`config.mk`:
```
export PLATFORM = asap7
export DESIGN_NAME = t05_htree_mem_ctrl_flat
export DESIGN_NICKNAME = d
export VERILOG_FILES = /design/src/rtl/t05_htree_mem_ctrl_if.sv /design/src/rtl/t05_htree_mem_ctrl.sv /design/src/flat_wrapper.sv
export SDC_FILE = /design/constraint.sdc
export NUM_CORES = 1
export LEC_CHECK = 0
export BUFFER_PORTS_ARGS = -buffer_cell BUFx2_ASAP7_75t_R
export CORE_ASPECT_RATIO = 0.5
export CORE_MARGIN = 2.5
export CORE_UTILIZATION = 25
export CORNER = TC
export CTS_BUF_LIST = BUFx4_ASAP7_75t_R
export CTS_CLUSTER_DIAMETER = 15
export CTS_CLUSTER_SIZE = 8
export DETAILED_ROUTE_END_ITERATION = 6
export PLACE_DENSITY = 0.49
export SYNTH_ARGS = -nofsm -noshare
export SYNTH_HDL_FRONTEND = slang
export SYNTH_SLANG_ARGS = --single-unit
export TNS_END_PERCENT = 100
```
`constraint.sdc`:
```
# times in ps, capacitances in fF
create_clock -name clk -period 340 [get_ports clk]
set_input_delay 34 -clock clk [delete_from_list [all_inputs] [get_ports clk]]
set_output_delay 34 -clock clk [all_outputs]
set_load 1 [all_outputs]
```
`src/rtl/t05_htree_mem_ctrl_if.sv`:
```
// Bundle between the Huffman-tree memory controller and its environment:
// the tree-builder write port, the codebook-walker read port and the
// 32-bit SRAM port.
//   master : requesters + SRAM side (drives requests, sram_rdata, sram_busy)
//   slave  : the controller (drives pulses, rd_node, busy, SRAM strobes)
interface t05_htree_mem_ctrl_if;
    logic        rd_req;
    logic [6:0]  rd_index;
    logic        rd_valid;
    logic [70:0] rd_node;
    logic        wr_req;
    logic [6:0]  wr_index;
    logic [70:0] wr_node;
    logic        wr_done;
    logic        busy;
    logic [31:0] sram_addr;
    logic [31:0] sram_wdata;
    logic [31:0] sram_rdata;
    logic        sram_read;
    logic        sram_write;
    logic        sram_busy;

    modport master (
        output rd_req, rd_index, wr_req, wr_index, wr_node, sram_rdata, sram_busy,
        input  rd_valid, rd_node, wr_done, busy, sram_addr, sram_wdata, sram_read, sram_write
    );

    modport slave (
        input  rd_req, rd_index, wr_req, wr_index, wr_node, sram_rdata, sram_busy,
        output rd_valid, rd_node, wr_done, busy, sram_addr, sram_wdata, sram_read, sram_write
    );
endinterface

```
`src/rtl/t05_htree_mem_ctrl.sv`:
```
// SRAM sequencer/arbiter for the 71-bit Huffman tree node array.
// A node {max_index[6:0], left[8:0], right[8:0], sum[45:0]} occupies three
// 32-bit words at BASE_ADDR + index*NODE_BYTES + 4k:
//   w0 = node[31:0], w1 = node[63:32], w2 = {25'b0, node[70:64]}.
// Ports:
//   clk, nrst : clock, synchronous active-low reset
//   bus       : slave side of t05_htree_mem_ctrl_if (read port, write port,
//               busy, SRAM port). A word completes on a cycle with its strobe
//               high and sram_busy low.
// A one-node read cache returns a repeated read of the same index one cycle
// after the request is sampled, without touching the SRAM.
module t05_htree_mem_ctrl #(
    parameter logic [31:0] BASE_ADDR  = 32'h0000_0000,
    parameter int unsigned NODE_BYTES = 12
) (
    input logic                  clk,
    input logic                  nrst,
    t05_htree_mem_ctrl_if.slave  bus
);

    typedef enum logic [1:0] {IDLE, XFER, DONE} state_t;

    state_t      state;
    logic        op_write;
    logic [1:0]  word_cnt;
    logic [6:0]  idx;
    logic [70:0] node_buf;      // write data, or read assembly for w0/w1
    logic        cache_valid;
    logic [6:0]  cache_index;
    logic [70:0] cache_node;
    logic        last_grant_wr; // 1: the last contended grant went to write
    logic        grant_wr;
    logic        rd_hit;

    function automatic logic [31:0] word_addr(input logic [6:0] index, input logic [1:0] k);
        return BASE_ADDR + 32'(index) * NODE_BYTES + 32'(k) * 32'd4;
    endfunction

    function automatic logic [31:0] word_data(input logic [70:0] node, input logic [1:0] k);
        logic [31:0] w;
        unique case (k)
            2'd0:    w = node[31:0];
            2'd1:    w = node[63:32];
            default: w = {25'b0, node[70:64]};
        endcase
        return w;
    endfunction

    // Round-robin only matters under contention: the side that did not win
    // the previous contention gets the port.
    always_comb begin
        grant_wr = bus.wr_req && (!bus.rd_req || !last_grant_wr);
        rd_hit   = cache_valid && (cache_index == bus.rd_index);
        bus.busy = (state != IDLE);
    end

    always_ff @(posedge clk) begin
        if (!nrst) begin
            state          <= IDLE;
            op_write       <= 1'b0;
            word_cnt       <= '0;
            idx            <= '0;
            node_buf       <= '0;
            cache_valid    <= 1'b0;
            cache_index    <= '0;
            cache_node     <= '0;
            last_grant_wr  <= 1'b1;
            bus.rd_valid   <= 1'b0;
            bus.rd_node    <= '0;
            bus.wr_done    <= 1'b0;
            bus.sram_addr  <= '0;
            bus.sram_wdata <= '0;
            bus.sram_read  <= 1'b0;
            bus.sram_write <= 1'b0;
        end else begin
            unique case (state)
                IDLE: begin
                    if (bus.rd_req || bus.wr_req) begin
                        if (bus.rd_req && bus.wr_req) begin
                            last_grant_wr <= grant_wr;
                        end
                        word_cnt <= '0;
                        if (grant_wr) begin
                            op_write       <= 1'b1;
                            idx            <= bus.wr_index;
                            node_buf       <= bus.wr_node;
                            bus.sram_addr  <= word_addr(bus.wr_index, 2'd0);
                            bus.sram_wdata <= word_data(bus.wr_node, 2'd0);
                            bus.sram_write <= 1'b1;
                            state          <= XFER;
                        end else if (rd_hit) begin
                            op_write     <= 1'b0;
                            bus.rd_node  <= cache_node;
                            bus.rd_valid <= 1'b1;
                            state        <= DONE;
                        end else begin
                            op_write      <= 1'b0;
                            idx           <= bus.rd_index;
                            bus.sram_addr <= word_addr(bus.rd_index, 2'd0);
                            bus.sram_read <= 1'b1;
                            state         <= XFER;
                        end
                    end
                end
                XFER: begin
                    if (!bus.sram_busy) begin
                        if (word_cnt == 2'd2) begin
                            bus.sram_read  <= 1'b0;
                            bus.sram_write <= 1'b0;
                            state          <= DONE;
                            if (op_write) begin
                                bus.wr_done <= 1'b1;
                                if (idx == cache_index) begin
                                    cache_node <= node_buf;
                                end
                            end else begin
                                // Last word goes straight to rd_node and the cache;
                                // only its low 7 bits carry node data.
                                bus.rd_valid <= 1'b1;
                                bus.rd_node  <= {bus.sram_rdata[6:0], node_buf[63:0]};
                                cache_node   <= {bus.sram_rdata[6:0], node_buf[63:0]};
                                cache_index  <= idx;
                                cache_valid  <= 1'b1;
                            end
                        end else begin
                            if (!op_write) begin
                                if (word_cnt == 2'd0) node_buf[31:0]  <= bus.sram_rdata;
                                else                  node_buf[63:32] <= bus.sram_rdata;
                            end
                            word_cnt       <= word_cnt + 2'd1;
                            bus.sram_addr  <= word_addr(idx, word_cnt + 2'd1);
                            bus.sram_wdata <= word_data(node_buf, word_cnt + 2'd1);
                        end
                    end
                end
                DONE: begin
                    bus.rd_valid <= 1'b0;
                    bus.wr_done  <= 1'b0;
                    state        <= IDLE;
                end
                default: state <= IDLE;
            endcase
        end
    end

endmodule

```
`src/flat_wrapper.sv`:
```
// flat-port wrapper written by rule: the top's interface ports become plain ports
module t05_htree_mem_ctrl_flat 
#(
    parameter logic [31:0] BASE_ADDR  = 32'h0000_0000,
    parameter int unsigned NODE_BYTES = 12
)
  (clk, nrst, bus_rd_req, bus_rd_index, bus_wr_req, bus_wr_index, bus_wr_node, bus_sram_rdata, bus_sram_busy, bus_rd_valid, bus_rd_node, bus_wr_done, bus_busy, bus_sram_addr, bus_sram_wdata, bus_sram_read, bus_sram_write);
  t05_htree_mem_ctrl_if bus_i ();
  input logic clk;
  input logic nrst;
  input wire logic [$bits(bus_i.rd_req)-1:0] bus_rd_req;
  input wire logic [$bits(bus_i.rd_index)-1:0] bus_rd_index;
  input wire logic [$bits(bus_i.wr_req)-1:0] bus_wr_req;
  input wire logic [$bits(bus_i.wr_index)-1:0] bus_wr_index;
  input wire logic [$bits(bus_i.wr_node)-1:0] bus_wr_node;
  input wire logic [$bits(bus_i.sram_rdata)-1:0] bus_sram_rdata;
  input wire logic [$bits(bus_i.sram_busy)-1:0] bus_sram_busy;
  output wire logic [$bits(bus_i.rd_valid)-1:0] bus_rd_valid;
  output wire logic [$bits(bus_i.rd_node)-1:0] bus_rd_node;
  output wire logic [$bits(bus_i.wr_done)-1:0] bus_wr_done;
  output wire logic [$bits(bus_i.busy)-1:0] bus_busy;
  output wire logic [$bits(bus_i.sram_addr)-1:0] bus_sram_addr;
  output wire logic [$bits(bus_i.sram_wdata)-1:0] bus_sram_wdata;
  output wire logic [$bits(bus_i.sram_read)-1:0] bus_sram_read;
  output wire logic [$bits(bus_i.sram_write)-1:0] bus_sram_write;
  assign bus_i.rd_req = bus_rd_req;
  assign bus_i.rd_index = bus_rd_index;
  assign bus_i.wr_req = bus_wr_req;
  assign bus_i.wr_index = bus_wr_index;
  assign bus_i.wr_node = bus_wr_node;
  assign bus_i.sram_rdata = bus_sram_rdata;
  assign bus_i.sram_busy = bus_sram_busy;
  assign bus_rd_valid = bus_i.rd_valid;
  assign bus_rd_node = bus_i.rd_node;
  assign bus_wr_done = bus_i.wr_done;
  assign bus_busy = bus_i.busy;
  assign bus_sram_addr = bus_i.sram_addr;
  assign bus_sram_wdata = bus_i.sram_wdata;
  assign bus_sram_read = bus_i.sram_read;
  assign bus_sram_write = bus_i.sram_write;
  t05_htree_mem_ctrl #(.BASE_ADDR(BASE_ADDR), .NODE_BYTES(NODE_BYTES)) u_core (.clk(clk), .nrst(nrst), .bus(bus_i));
endmodule
```
Yosys cells after proc, flatten, opt, wreduce, memory -nomap -nowiden
Cells that the tools add are included.

operators by class
  $add $sub $neg = 2
  $mul = 3
  eq/ne operators = 21
  mux-type cells = 62
  bitwise operators = 2
  reductions and logical operators = 31

operator list
  kind                                                   number
  two-way mux 71 bit                                     8
  two-way mux 32 bit                                     11
  two-way mux 64 bit                                     5
  case mux 32 bit (2 select lines)                       3
  case mux 71 bit (2 select lines)                       1
  case mux 64 bit (2 select lines)                       1
  AND reduction 7 bit                                    4
  multiplier 7 x 2 -> 9 bit, second input constant       3
  two-way mux 1 bit                                      17
  two-way mux 2 bit                                      8
  AND reduction 4 bit                                    4
  AND reduction 5 bit                                    3
  == test 7 bit                                          2
  two-way mux 7 bit                                      2
  inequality test 2 x 1 -> 1 bit, second input constant  7
  inequality test 2 bit, second input constant           7
  adder 11 x 4 -> 12 bit                                 1
  AND reduction 3 bit                                    4
  case mux 2 bit (2 select lines)                        2
  logical NOT 2 bit                                      3
  case mux 1 bit (2 select lines)                        3
  AND reduction 6 bit                                    1
  nonzero test 2 bit                                     3
  == test 2 x 1 -> 1 bit, second input constant          2
  other kinds (10)                                       16

word-level totals
  flip-flop bits (word level) = 302
  input port bits = 122
  output and inout bits = 140
  logic and storage cells = 139

Depth between registers and ports, before layout
Gate-level depths: netlist of run 1.

  word-level depth = 6
  gate-level depth with buffers = 10
  gate-level depth less buffers = 8

Worst setup path after synthesis of run 1
No wires, ideal clock.

  path type = flip-flop to flip-flop
  start = register u_core.word_cnt[0]
  end = register u_core.bus.sram_addr[9] (netlist name)
  library setup time = 5.7 ps
  arrival = 385.7 ps
  data required time = 334.3 ps
  slack = -51.4 ps
  stages on the path, launching flop included = 11
  buffers on the path = 2
  period minus slack after synthesis = 391.4 ps
  path through = DFFHQNx1 BUFx2 XNOR2x2 INVx1 FAx1 BUFx2 OR5x1 OA21x2 OR4x1 OA211x2 OA21x2

between the ends
  cells in the longest elaborated chain, start to end = 5
  elaborated cells between the ends (all ways) = 8
  those cells by class = add/sub: 2; eq/ne: 2; mux: 3; reduce/logical: 1

RTL lines
  item                              line                       text
  start, declared                   t05_htree_mem_ctrl.sv:25   logic [1:0] word_cnt;
  start signal, assigned            t05_htree_mem_ctrl.sv:130  word_cnt <= word_cnt + 2'd1;
  adder 2 x 1 -> 2 bit              t05_htree_mem_ctrl.sv:131  bus.sram_addr <= word_addr(idx, word_cnt + 2'd1);
  adder 11 x 4 -> 12 bit            t05_htree_mem_ctrl.sv:36   return BASE_ADDR + 32'(index) * NODE_BYTES + 32'(k) * 32'd4;
  two-way mux 32 bit                t05_htree_mem_ctrl.sv:107  if (word_cnt == 2'd2) begin
  two-way mux 32 bit                t05_htree_mem_ctrl.sv:106  if (!bus.sram_busy) begin
  case mux 32 bit (2 select lines)  t05_htree_mem_ctrl.sv:76   unique case (state)

Several ways; a longest one is shown, not always the timed one. The select of a mux whose other input is x is not followed.
A chain may end at the register's enable or synchronous reset.

Worst setup path in the final report of run 1
  start = register u_core.cache_index[4]
  end = register u_core.bus.rd_node[3] (netlist name)

between the ends
  cells in the longest elaborated chain, start to end = 4

RTL lines
  item                                             line                       text
  start, declared                                  t05_htree_mem_ctrl.sv:29   logic [6:0] cache_index;
  start signal, assigned                           t05_htree_mem_ctrl.sv:122  cache_index <= idx;
  == test 7 bit                                    t05_htree_mem_ctrl.sv:53   rd_hit = cache_valid && (cache_index == bus.rd_index);
  logical AND 1 bit                                t05_htree_mem_ctrl.sv:53
  inequality test 2 x 1 -> 1 bit (no source line)  n/a
  AND reduction 7 bit (no source line)             n/a

No other way between the ends.

==> impl_metrics.json, run 1 <==
{
  "run_status": "finished with violations",
  "violations": "setup timing",
  "clock_transition_at_the_register_clock_pins_on_the_worst_setup_and_hold_paths_after_cts_ps": 20,
  "grt_max_degree": 73,
  "setup_viol": 30,
  "worst_setup_path_start_kind": "flip-flop",
  "finalCriticalPeriod_ps": 344,
  "detail_route.wirelength_mm": 6.60,
  "power.density_nw_per_um2": 10300,
  "finalHoldWorstSlack_ps": 8.50,
  "netlist-cell-type-count": 40,
  "remaining_drc_errors": 0,
  "start_util": 0.253,
  "r2r_start": "u_core.cache_index[4]",
  "finish.instance_area_um2": 258,
  "number_of_global_route_vias_before_repair": 15900,
  "clockBufferDepth": 3,
  "dr_wl_m4_um": 359,
  "max_stage_delay_ps": 58,
  "multi_input_comb_area_um2": 112,
  "port_buffers": 238,
  "timing.max_slew.rel_slack": 0.528,
  "layout.cells.non_filler": 2394,
  "max_freq_mhz": 2910,
  "post_route_cells_drive_above_1_share": 0.433,
  "placement_rows": 76,
  "critPathSlowestCell": "DFFHQNx1_ASAP7_75t_R",
  "synth.yosys.warnings": 1,
  "antenna_left": 0,
  "worstPathArrival_ps": 435,
  "maxSlewViolCount": 0,
  "final_core_utilization": 0.303,
  "fp.dieH_um": 25.8,
  "fp.coreArea_um2": 852,
  "cts-htree-levels": 2,
  "clockRootBuffer": "BUFx4_ASAP7_75t_R",
  "globalRouteOverflowTotal": 0,
  "grt_pass1_wl_mm": 9.39,
  "worstHoldEndpoint": "u_core.node_buf[63]",
  "clock-skew-final_ps": 6.65,
  "post-place-cells": 2133,
  "vias_per_cell": 7.30,
  "place_worst_setup_slack_ps": -0.113,
  "cts.sink_count": 279,
  "timing.final.ws_setup_ps": -3.61,
  "design.portCount": 262,
  "mappedNetlistArea_um2": 216,
  "synthMostInstantiatedCell": "DFFHQNx1_ASAP7_75t_R",
  "drtIter0Drc": 430,
  "synthFlopType": "DFFHQNx1_ASAP7_75t_R",
  "timing.rr.end": "u_core.bus.rd_node[3]",
  "syn_area_per_cell_um2": 0.122,
  "worst-endpoint-required_ps": 432,
  "fin_tns_setup_ps": -53.1,
  "timing_hold_violations_final": 0,
  "finalPower_mw": 2.66,
  "width_of_the_die_um": 46.6,
  "route.vias.total": 17500,
  "dr.pass1.iters": 4,
  "clkLatencyLatePin_ps": 99,
  "globalRouteTotalUtil": 0.0618,
  "library_cell_occupying_the_most_area_in_the_post_synthesis_netlist": "DFFHQNx1_ASAP7_75t_R",
  "worst-setup-path-type": "flip-flop to flip-flop",
  "worstHoldStart": "bus_sram_rdata[31]",
  "cts_buffers": 40,
  "register_bit_total_from_synthesis": 279,
  "routed-wl-m3_mm": 3.29,
  "worstPathCellList": "XNOR2x2 -> OR4x1 -> OR3x1 -> AO221x2 -> BUFx3 -> BUFx6f -> BUFx12f -> AND3x1 -> AO21x1",
  "maxCapViolations": 0,
  "die_area_um2": 1200,
  "cts_tree": "done",
  "worst_slew_pin_slew_ps": 151,
  "area_post_placement_um2": 235,
  "antenna_cells": 0,
  "static-leakage-power_nw": 238,
  "syn-instance-count": 1775,
  "crit_fanout": 7,
  "timing.critical_path.to_type": "flip-flop",
  "post-synth-top-area-fraction": 0.377,
  "grt_setup_unrepaired": "true",
  "layout_worst_path_cycle_share": 1.01,
  "gp_congestion": 0.544,
  "worst-r2r-cell-count": 9,
  "setup.reg_to_reg.worst_slack_ps": -4,
  "asyncSetResetFlopFracSynth": 0,
  "hold_depth": 4,
  "ys_top_cells_by_count": "DFFHQNx1_ASAP7_75t_R, NAND2x1_ASAP7_75t_R, OA211x2_ASAP7_75t_R",
  "hold_path_class": "input port to flip-flop",
  "fill_cells": 4026,
  "detail_route.wl_per_cell_um": 2.76,
  "dp.final_hpwl_mm": 4.78,
  "m2Wirelength_mm": 2.48,
  "seq_area_um2": 81.4,
  "peakVddDrop_uv": 2620,
  "layout.nets": 2325,
  "syn_to_final_growth_pct": 19.5,
  "yosysSeqAreaShare": 0.377,
  "netlist_top_cells_area": "DFFHQNx1_ASAP7_75t_R, OA211x2_ASAP7_75t_R, NAND2x1_ASAP7_75t_R"
}
-- placed cells by master (no fill, tap or decap), types with 2 or more instances in the layout --
cell and count:
NOR3x1_ASAP7_75t_R 4, AOI21x1_ASAP7_75t_R 10, XOR2x2_ASAP7_75t_R 11, AO221x1_ASAP7_75t_R 6, OR3x1_ASAP7_75t_R 47, OA211x2_ASAP7_75t_R 248, DFFHQNx1_ASAP7_75t_R 279, BUFx12f_ASAP7_75t_R 10
OR2x2_ASAP7_75t_R 8, AO221x2_ASAP7_75t_R 2, TIELOx1_ASAP7_75t_R 23, INVx2_ASAP7_75t_R 3, BUFx4f_ASAP7_75t_R 3, BUFx2_ASAP7_75t_R 434, OAI21x1_ASAP7_75t_R 12, OAI22x1_ASAP7_75t_R 25
BUFx4_ASAP7_75t_R 41, AO32x1_ASAP7_75t_R 4, OA31x2_ASAP7_75t_R 2, NAND3x1_ASAP7_75t_R 3, AND2x2_ASAP7_75t_R 51, AO22x1_ASAP7_75t_R 3, NAND2x1_ASAP7_75t_R 267, AO21x1_ASAP7_75t_R 171
INVx1_ASAP7_75t_R 204, OA222x2_ASAP7_75t_R 6, OR4x1_ASAP7_75t_R 11, AND3x1_ASAP7_75t_R 137, AOI211x1_ASAP7_75t_R 4, XNOR2x2_ASAP7_75t_R 12, BUFx6f_ASAP7_75t_R 30, OA21x2_ASAP7_75t_R 16
BUFx3_ASAP7_75t_R 69, XNOR2x1_ASAP7_75t_R 5, NOR2x1_ASAP7_75t_R 30
-- area by class of cell --
| class | count | area share |
|---|---|---|
| Inverter | 206 | 0.0350 |
| Clock inverter | 2 | 0.000508 |
| Multi-Input combinational cell | 1105 | 0.432 |
| Tie cell | 23 | 0.00390 |
| Tap cell | 191 | 0.0216 |
| Clock buffer | 41 | 0.0162 |
| Timing Repair Buffer | 547 | 0.175 |
| Sequential cell | 279 | 0.315 |
-- worst max-delay path by stage --
stage                                from  cells after the start                       to  slack (ps)
floorplan              u_core.word_cnt[0]                     10  u_core.bus.sram_addr[9]         -19
global placement    u_core.cache_index[4]                      8    u_core.cache_node[57]        -0.2
detailed placement  u_core.cache_index[4]                      8    u_core.cache_node[60]        -0.1
CTS                         u_core.idx[0]                      9  u_core.bus.sram_addr[5]         0.2
global route        u_core.cache_index[4]                      9   u_core.bus.rd_node[34]         -11
finish              u_core.cache_index[4]                      9    u_core.bus.rd_node[3]          -4
-- critical path: cells and delay by family (launching register included) --
family / cells / cell delay, ps
compound gates: 2 / 69
xor+xnor: 1 / 38
buf+inv: 3 / 64
flops: 1 / 58
simple gates: 3 / 102
-- layer usage --
metal / track usage / share of wire / vias to the layer above
M4: 0.0140 / 0.054 / 355
M1: - / - / 6816
M5: 0.0270 / 0.072 / 0
M2: 0.127 / 0.38 / 9490
M3: 0.132 / 0.50 / 816
M6: 0 / 0 / 0
M7: 0 / 0 / -
-- where the power goes --
part | total, mW | internal, mW | switching, mW
Combinational | 0.894 | 0.445 | 0.450
Clock | 0.548 | 0.218 | 0.330
Sequential | 1.22 | 1.13 | 0.0862
Total | 2.66 | 1.79 | 0.866
-- registers in the layout, indices dropped and copies added (netlist names), 2 cells and up --
| name | cells |
|---|---|
| u_core.bus.rd_node | 71 |
| u_core.cache_node | 71 |
| u_core.node_buf | 71 |
| u_core.bus.sram_wdata | 32 |
| u_core.bus.sram_addr | 9 |
| u_core.cache_index | 7 |
| u_core.idx | 7 |
| u_core.state | 2 |
| u_core.word_cnt | 2 |
-- cell families (layout without fill, tap and decap cells) --
family / after synthesis / in the layout / synth area share
DFF: 279 / 279 / 0.377
xor gates and xnor gates: 28 / 28 / 0.0211
AOI/OAI and AO/OA: 512 / 512 / 0.261
and+or+nand+nor: 563 / 563 / 0.232
other: 1 / 23 / 0.000203
adders and majority gates: 2 / 2 / 0.00155
buffers and inverters: 390 / 796 / 0.107
-- timing repair --
action | 4_1_cts | 5_1_grt
hold endpoints to repair | 112 | 34
cloned | 0 | 6
gates resized for setup | 2 | 35
pin swaps | 0 | 6
setup endpoints to repair | 11 | 120
setup buffers | 0 | 16
hold buffers | 160 | 36
(Power assumes the default switching activity.)
==> run 2: changes to the inputs <==
SKIP_CTS_REPAIR_TIMING = 1   (was default)
==> impl_metrics.json, run 2 (synthesis gave the netlist of run 1 again) <==
{
  "remaining_drc_errors": 0,
  "timing.max_slew.rel_slack": 0.397,
  "mostFrequentLayoutCells": "BUFx2_ASAP7_75t_R, DFFHQNx1_ASAP7_75t_R, NAND2x1_ASAP7_75t_R",
  "start_util": 0.253,
  "antenna_left": 0,
  "crit_fanout": 27,
  "design.portCount": 262,
  "final_core_utilization": 0.302,
  "globalRouteOverflowTotal": 0,
  "width_of_the_die_um": 46.6,
  "vias_per_cell": 7.28,
  "syn_to_final_growth_pct": 19.2,
  "max_freq_mhz": 2900,
  "fin_tns_setup_ps": -83.4,
  "clockRootBuffer": "BUFx4_ASAP7_75t_R",
  "drtIter0Drc": 387,
  "post-place-cells": 2133,
  "setup_viol": 33,
  "clockBufferDepth": 3,
  "number_of_global_route_vias_before_repair": 14900,
  "detail_route.wirelength_mm": 6.53,
  "placement_rows": 76,
  "hold_path_class": "input port to flip-flop",
  "timing.final.ws_setup_ps": -4.90,
  "grt_max_degree": 75,
  "cts.sink_count": 279,
  "static-leakage-power_nw": 235,
  "layout.cells.non_filler": 2397,
  "cts-htree-levels": 2,
  "port_buffers": 238,
  "area_post_placement_um2": 235,
  "critPathSlowestCell": "DFFHQNx1_ASAP7_75t_R",
  "post_route_cells_drive_above_1_share": 0.434,
  "cts_buffers": 40,
  "grt_setup_unrepaired": "true",
  "fp.dieH_um": 25.8,
  "critical_path.startpoint": "u_core.cache_index[4]",
  "worstPathArrival_ps": 436,
  "cts_tree": "done",
  "biggest_registers_after_layout": "u_core.bus.rd_node x71, u_core.cache_node x71, u_core.node_buf x71",
  "finalPower_mw": 2.65,
  "timing.critical_path.to_type": "flip-flop",
  "worst-endpoint-required_ps": 431,
  "maxSlewViolCount": 0,
  "finish.instance_area_um2": 257,
  "peakVddDrop_uv": 2590,
  "worstHoldStart": "bus_wr_node[47]",
  "route.vias.total": 17400,
  "dr.pass1.iters": 4,
  "dp.final_hpwl_mm": 4.78,
  "max_stage_delay_ps": 58,
  "layout_worst_path_cycle_share": 1.01,
  "grt_pass1_wl_mm": 9.20,
  "worstPathCellList": "XNOR2x2 -> OR4x1 -> OR3x1 -> AO221x2 -> BUFx6f -> AND3x1 -> AO21x1",
  "finalCriticalPeriod_ps": 345,
  "run_status": "finished with violations",
  "worst_setup_path_start_kind": "flip-flop",
  "clock-skew-final_ps": 7.25,
  "clock_transition_at_the_register_clock_pins_on_the_worst_setup_and_hold_paths_after_cts_ps": 20,
  "worst-setup-path-type": "flip-flop to flip-flop",
  "fp.coreArea_um2": 852,
  "maxCapViolations": 0,
  "layout.nets": 2328,
  "die_area_um2": 1200,
  "violations": "setup timing",
  "r2r_start": "u_core.cache_index[4]",
  "final_common_cell": "BUFx2_ASAP7_75t_R",
  "timing_hold_violations_final": 0,
  "globalRouteTotalUtil": 0.0611,
  "power.density_nw_per_um2": 10300,
  "gp_congestion": 0.544,
  "worst_slew_pin_slew_ps": 193,
  "detail_route.wl_per_cell_um": 2.73,
  "antenna_cells": 0,
  "clkLatencyLatePin_ps": 99
}
-- run 2: cell types whose count changed in the layout (fill, tap and decap cells not counted), sizes merged --
cell and delta:
BUF +3
-- run 2: path summary, 6_finish.rpt --
kind                                  to  slack [ps]  cells after the start
setup / recovery  u_core.bus.rd_node[47]          -5                      7
hold / removal       u_core.node_buf[47]           9                      4
setup reg to reg  u_core.bus.rd_node[47]          -5                      7
hold reg to reg       u_core.cache_valid          55                      1
-- run 2: layout make-up --
class | count | area (um^2)
Clock buffer | 41 | 4.18
Clock inverter | 2 | 0.131
Fill cell | 4071 | 595
Inverter | 206 | 9.04
Multi-Input combinational cell | 1105 | 112
Sequential cell | 279 | 81.4
Tap cell | 191 | 5.57
Tie cell | 23 | 1.01
Timing Repair Buffer | 550 | 44.5
-- run 2: worst max-delay path, delay by kind of cell (launching register included) --
kind | cells | cell delay [ps]
flops | 1 | 58
simple gates | 3 | 115
buf+inv | 1 | 32
compound gates | 2 | 74
xor+xnor | 1 | 38
-- run 2: stage by stage --
step	hold WS, ps	setup slack, ps
after global routing	-0.357	-12.7
after global placement	54.7	-0.161
final	8.82	-4.90
after detailed placement	54.8	-0.113
after floorplan	51.3	-18.7
after CTS	-38.9	-3.87
-- run 2: routing by layer --
| layer | vias up | wire, um | GRT usage |
|---|---|---|---|
| M7 | - | 0 | 0 |
| M5 | 5 | 502 | 0.0310 |
| M1 | 6822 | - | - |
| M6 | 0 | 2 | 0 |
| M2 | 9505 | 2460 | 0.126 |
| M4 | 355 | 339 | 0.0136 |
| M3 | 761 | 3230 | 0.126 |
-- run 2: power by group --
group,switching (mW),total (mW),internal [mW]
clock,0.329,0.547,0.218
combinational,0.446,0.885,0.439
sequential,0.0862,1.22,1.13
==> run 3: changes to the inputs <==
CORE_MARGIN = default   (was 2.5)
==> impl_metrics.json, run 3 (synthesis gave the netlist of run 1 again) <==
{
  "maxCapViolations": 0,
  "design.portCount": 262,
  "timing.final.ws_setup_ps": -3.84,
  "syn_to_final_growth_pct": 18.2,
  "cts.sink_count": 279,
  "worst_setup_path_start_kind": "flip-flop",
  "peakVddDrop_uv": 2610,
  "cell_internal_pwr_mw": 1.78,
  "mostFrequentLayoutCells": "BUFx2_ASAP7_75t_R, DFFHQNx1_ASAP7_75t_R, NAND2x1_ASAP7_75t_R",
  "cts-htree-levels": 2,
  "worst-endpoint-required_ps": 425,
  "clock-skew-final_ps": 8.72,
  "route.vias.total": 17400,
  "die_area_um2": 993,
  "biggest_registers_after_layout": "u_core.bus.rd_node x71, u_core.cache_node x71, u_core.node_buf x71",
  "worst_slew_pin_slew_ps": 134,
  "fp.coreArea_um2": 852,
  "critPathMostFrequentCell": "OR4x1_ASAP7_75t_R",
  "switchingPower_uw": 858,
  "switching_share": 0.325,
  "width_of_the_die_um": 43.6,
  "cts_buffers": 40,
  "violations": "setup timing",
  "multi_input_comb_area_um2": 112,
  "layout_worst_path_cycle_share": 1.01,
  "fin_tns_setup_ps": -36.3,
  "clock_transition_at_the_register_clock_pins_on_the_worst_setup_and_hold_paths_after_cts_ps": 21,
  "setup_viol": 21,
  "crit_family": "simple AND/OR/NAND/NOR gates",
  "number_of_global_route_vias_before_repair": 15300,
  "dr.pass1.iters": 4,
  "placement_rows": 76,
  "timing.critical_path.to_type": "flip-flop",
  "power_frac_clock": 0.209,
  "critical_path.n_buffers_inverters": 1,
  "final_common_cell": "BUFx2_ASAP7_75t_R",
  "detail_route.wl_per_cell_um": 2.51,
  "antenna_left": 0,
  "fill_cells": 4085,
  "antenna_cells": 0,
  "seq_area_um2": 81.4,
  "layout.cells.non_filler": 2385,
  "crit_fanout": 36,
  "remaining_drc_errors": 0,
  "maxSlewViolCount": 0,
  "seq_power_share": 0.461,
  "final_core_utilization": 0.300,
  "finalPower_mw": 2.64,
  "globalRouteOverflowTotal": 0,
  "clockRootBuffer": "BUFx4_ASAP7_75t_R",
  "vias_per_cell": 7.31,
  "combinationalPowerShare": 0.330,
  "grt_setup_unrepaired": "true",
  "clkLatencyLatePin_ps": 100,
  "post_route_cells_drive_above_1_share": 0.431,
  "power.density_nw_per_um2": 10300,
  "hold_path_class": "input port to flip-flop",
  "run_status": "finished with violations",
  "layout.nets": 2316,
  "grt_max_degree": 70,
  "max_stage_delay_ps": 71,
  "post-place-cells": 2126,
  "start_util": 0.253,
  "port_buffers": 238,
  "critPathSlowestCell": "DFFHQNx1_ASAP7_75t_R",
  "cts_tree": "done",
  "clockBufferDepth": 3,
  "worst-setup-path-type": "flip-flop to flip-flop",
  "globalRouteTotalUtil": 0.0692,
  "drtIter0Drc": 382,
  "grt_pass1_wl_mm": 8.58,
  "timing.max_slew.rel_slack": 0.581,
  "worstPathCellList": "XOR2x2 -> OR4x1 -> OR4x1 -> AO21x2 -> BUFx12f -> NAND2x1 -> OA211x2",
  "detail_route.wirelength_mm": 5.99,
  "finalCriticalPeriod_ps": 344,
  "dp.final_hpwl_mm": 4.29,
  "area_post_placement_um2": 235,
  "fp.dieH_um": 22.8,
  "max_freq_mhz": 2910,
  "static-leakage-power_nw": 230,
  "timing_hold_violations_final": 0,
  "worstPathArrival_ps": 429,
  "gp_congestion": 0.554,
  "finish.instance_area_um2": 255
}
-- run 3: changes by cell type in the layout (fill, tap and decap cells not counted) --
cell and delta:
BUFx12f_ASAP7_75t_R -3, INVx2_ASAP7_75t_R +1, AND3x1_ASAP7_75t_R +1, AND3x2_ASAP7_75t_R -1
BUFx10_ASAP7_75t_R +1, BUFx3_ASAP7_75t_R -5, BUFx6f_ASAP7_75t_R -9, BUFx2_ASAP7_75t_R +6
BUFx4f_ASAP7_75t_R -1, INVx1_ASAP7_75t_R -1, BUFx4_ASAP7_75t_R -1
-- run 3: metal layers --
metal | up-vias | part of all wire | routed length, um | track usage
M2 | 9582 | 0.40 | 2400 | 0.152
M3 | 740 | 0.50 | 2970 | 0.144
M1 | 6800 | - | - | -
M6 | 0 | 0 | 0 | 0
M5 | 0 | 0.054 | 324 | 0.0248
M7 | - | 0 | 0 | 0
M4 | 311 | 0.049 | 292 | 0.0149
-- run 3: path summary, 6_finish.rpt --
path / cells past startpoint / end / slack (ps) / startpoint
worst max register to register: 7 / u_core.cache_node[7] / -4 / u_core.idx[0]
worst min register to register: 1 / u_core.cache_valid / 55 / u_core.cache_valid
worst min-delay path: 5 / u_core.last_grant_wr / 12 / bus_rd_req
worst max-delay path: 7 / u_core.cache_node[7] / -4 / u_core.idx[0]
-- run 3: worst min-delay path: stages --
cell and delay (ps):
BUFx2_ASAP7_75t_R 14, BUFx2_ASAP7_75t_R 21, AND3x1_ASAP7_75t_R 26, XOR2x2_ASAP7_75t_R 23
NAND2x1_ASAP7_75t_R 7
-- run 3: area by class of cell --
cell class / instances / area share
clock buffer: 41 / 0.0164
clock inverter: 2 / 0.000514
inverter: 206 / 0.0355
multi-input combinational: 1105 / 0.437
sequential: 279 / 0.319
tap: 191 / 0.0218
tie: 23 / 0.00394
timing repair buffer: 538 / 0.166
-- run 3: stage by stage --
| stage | setup slack [ps] | hold WS, ps |
|---|---|---|
| floorplan | -18.7 | 51.3 |
| global placement | 6.03 | 54.6 |
| detailed placement | 2.76 | 54.3 |
| CTS | -3.14 | -43.0 |
| global route | -9.04 | 2.07 |
| finish | -3.84 | 12.4 |
-- run 3: power groups by stage --
stage                     Sequential (mW)  Combinational (mW)  Clock, mW
after global placement               1.26               0.810          0
after CTS                            1.22               0.813      0.559
after global routing                 1.22               0.918      0.596
final                                1.22               0.871      0.550
after floorplan                      1.24               0.649          0
after detailed placement             1.26               0.810          0
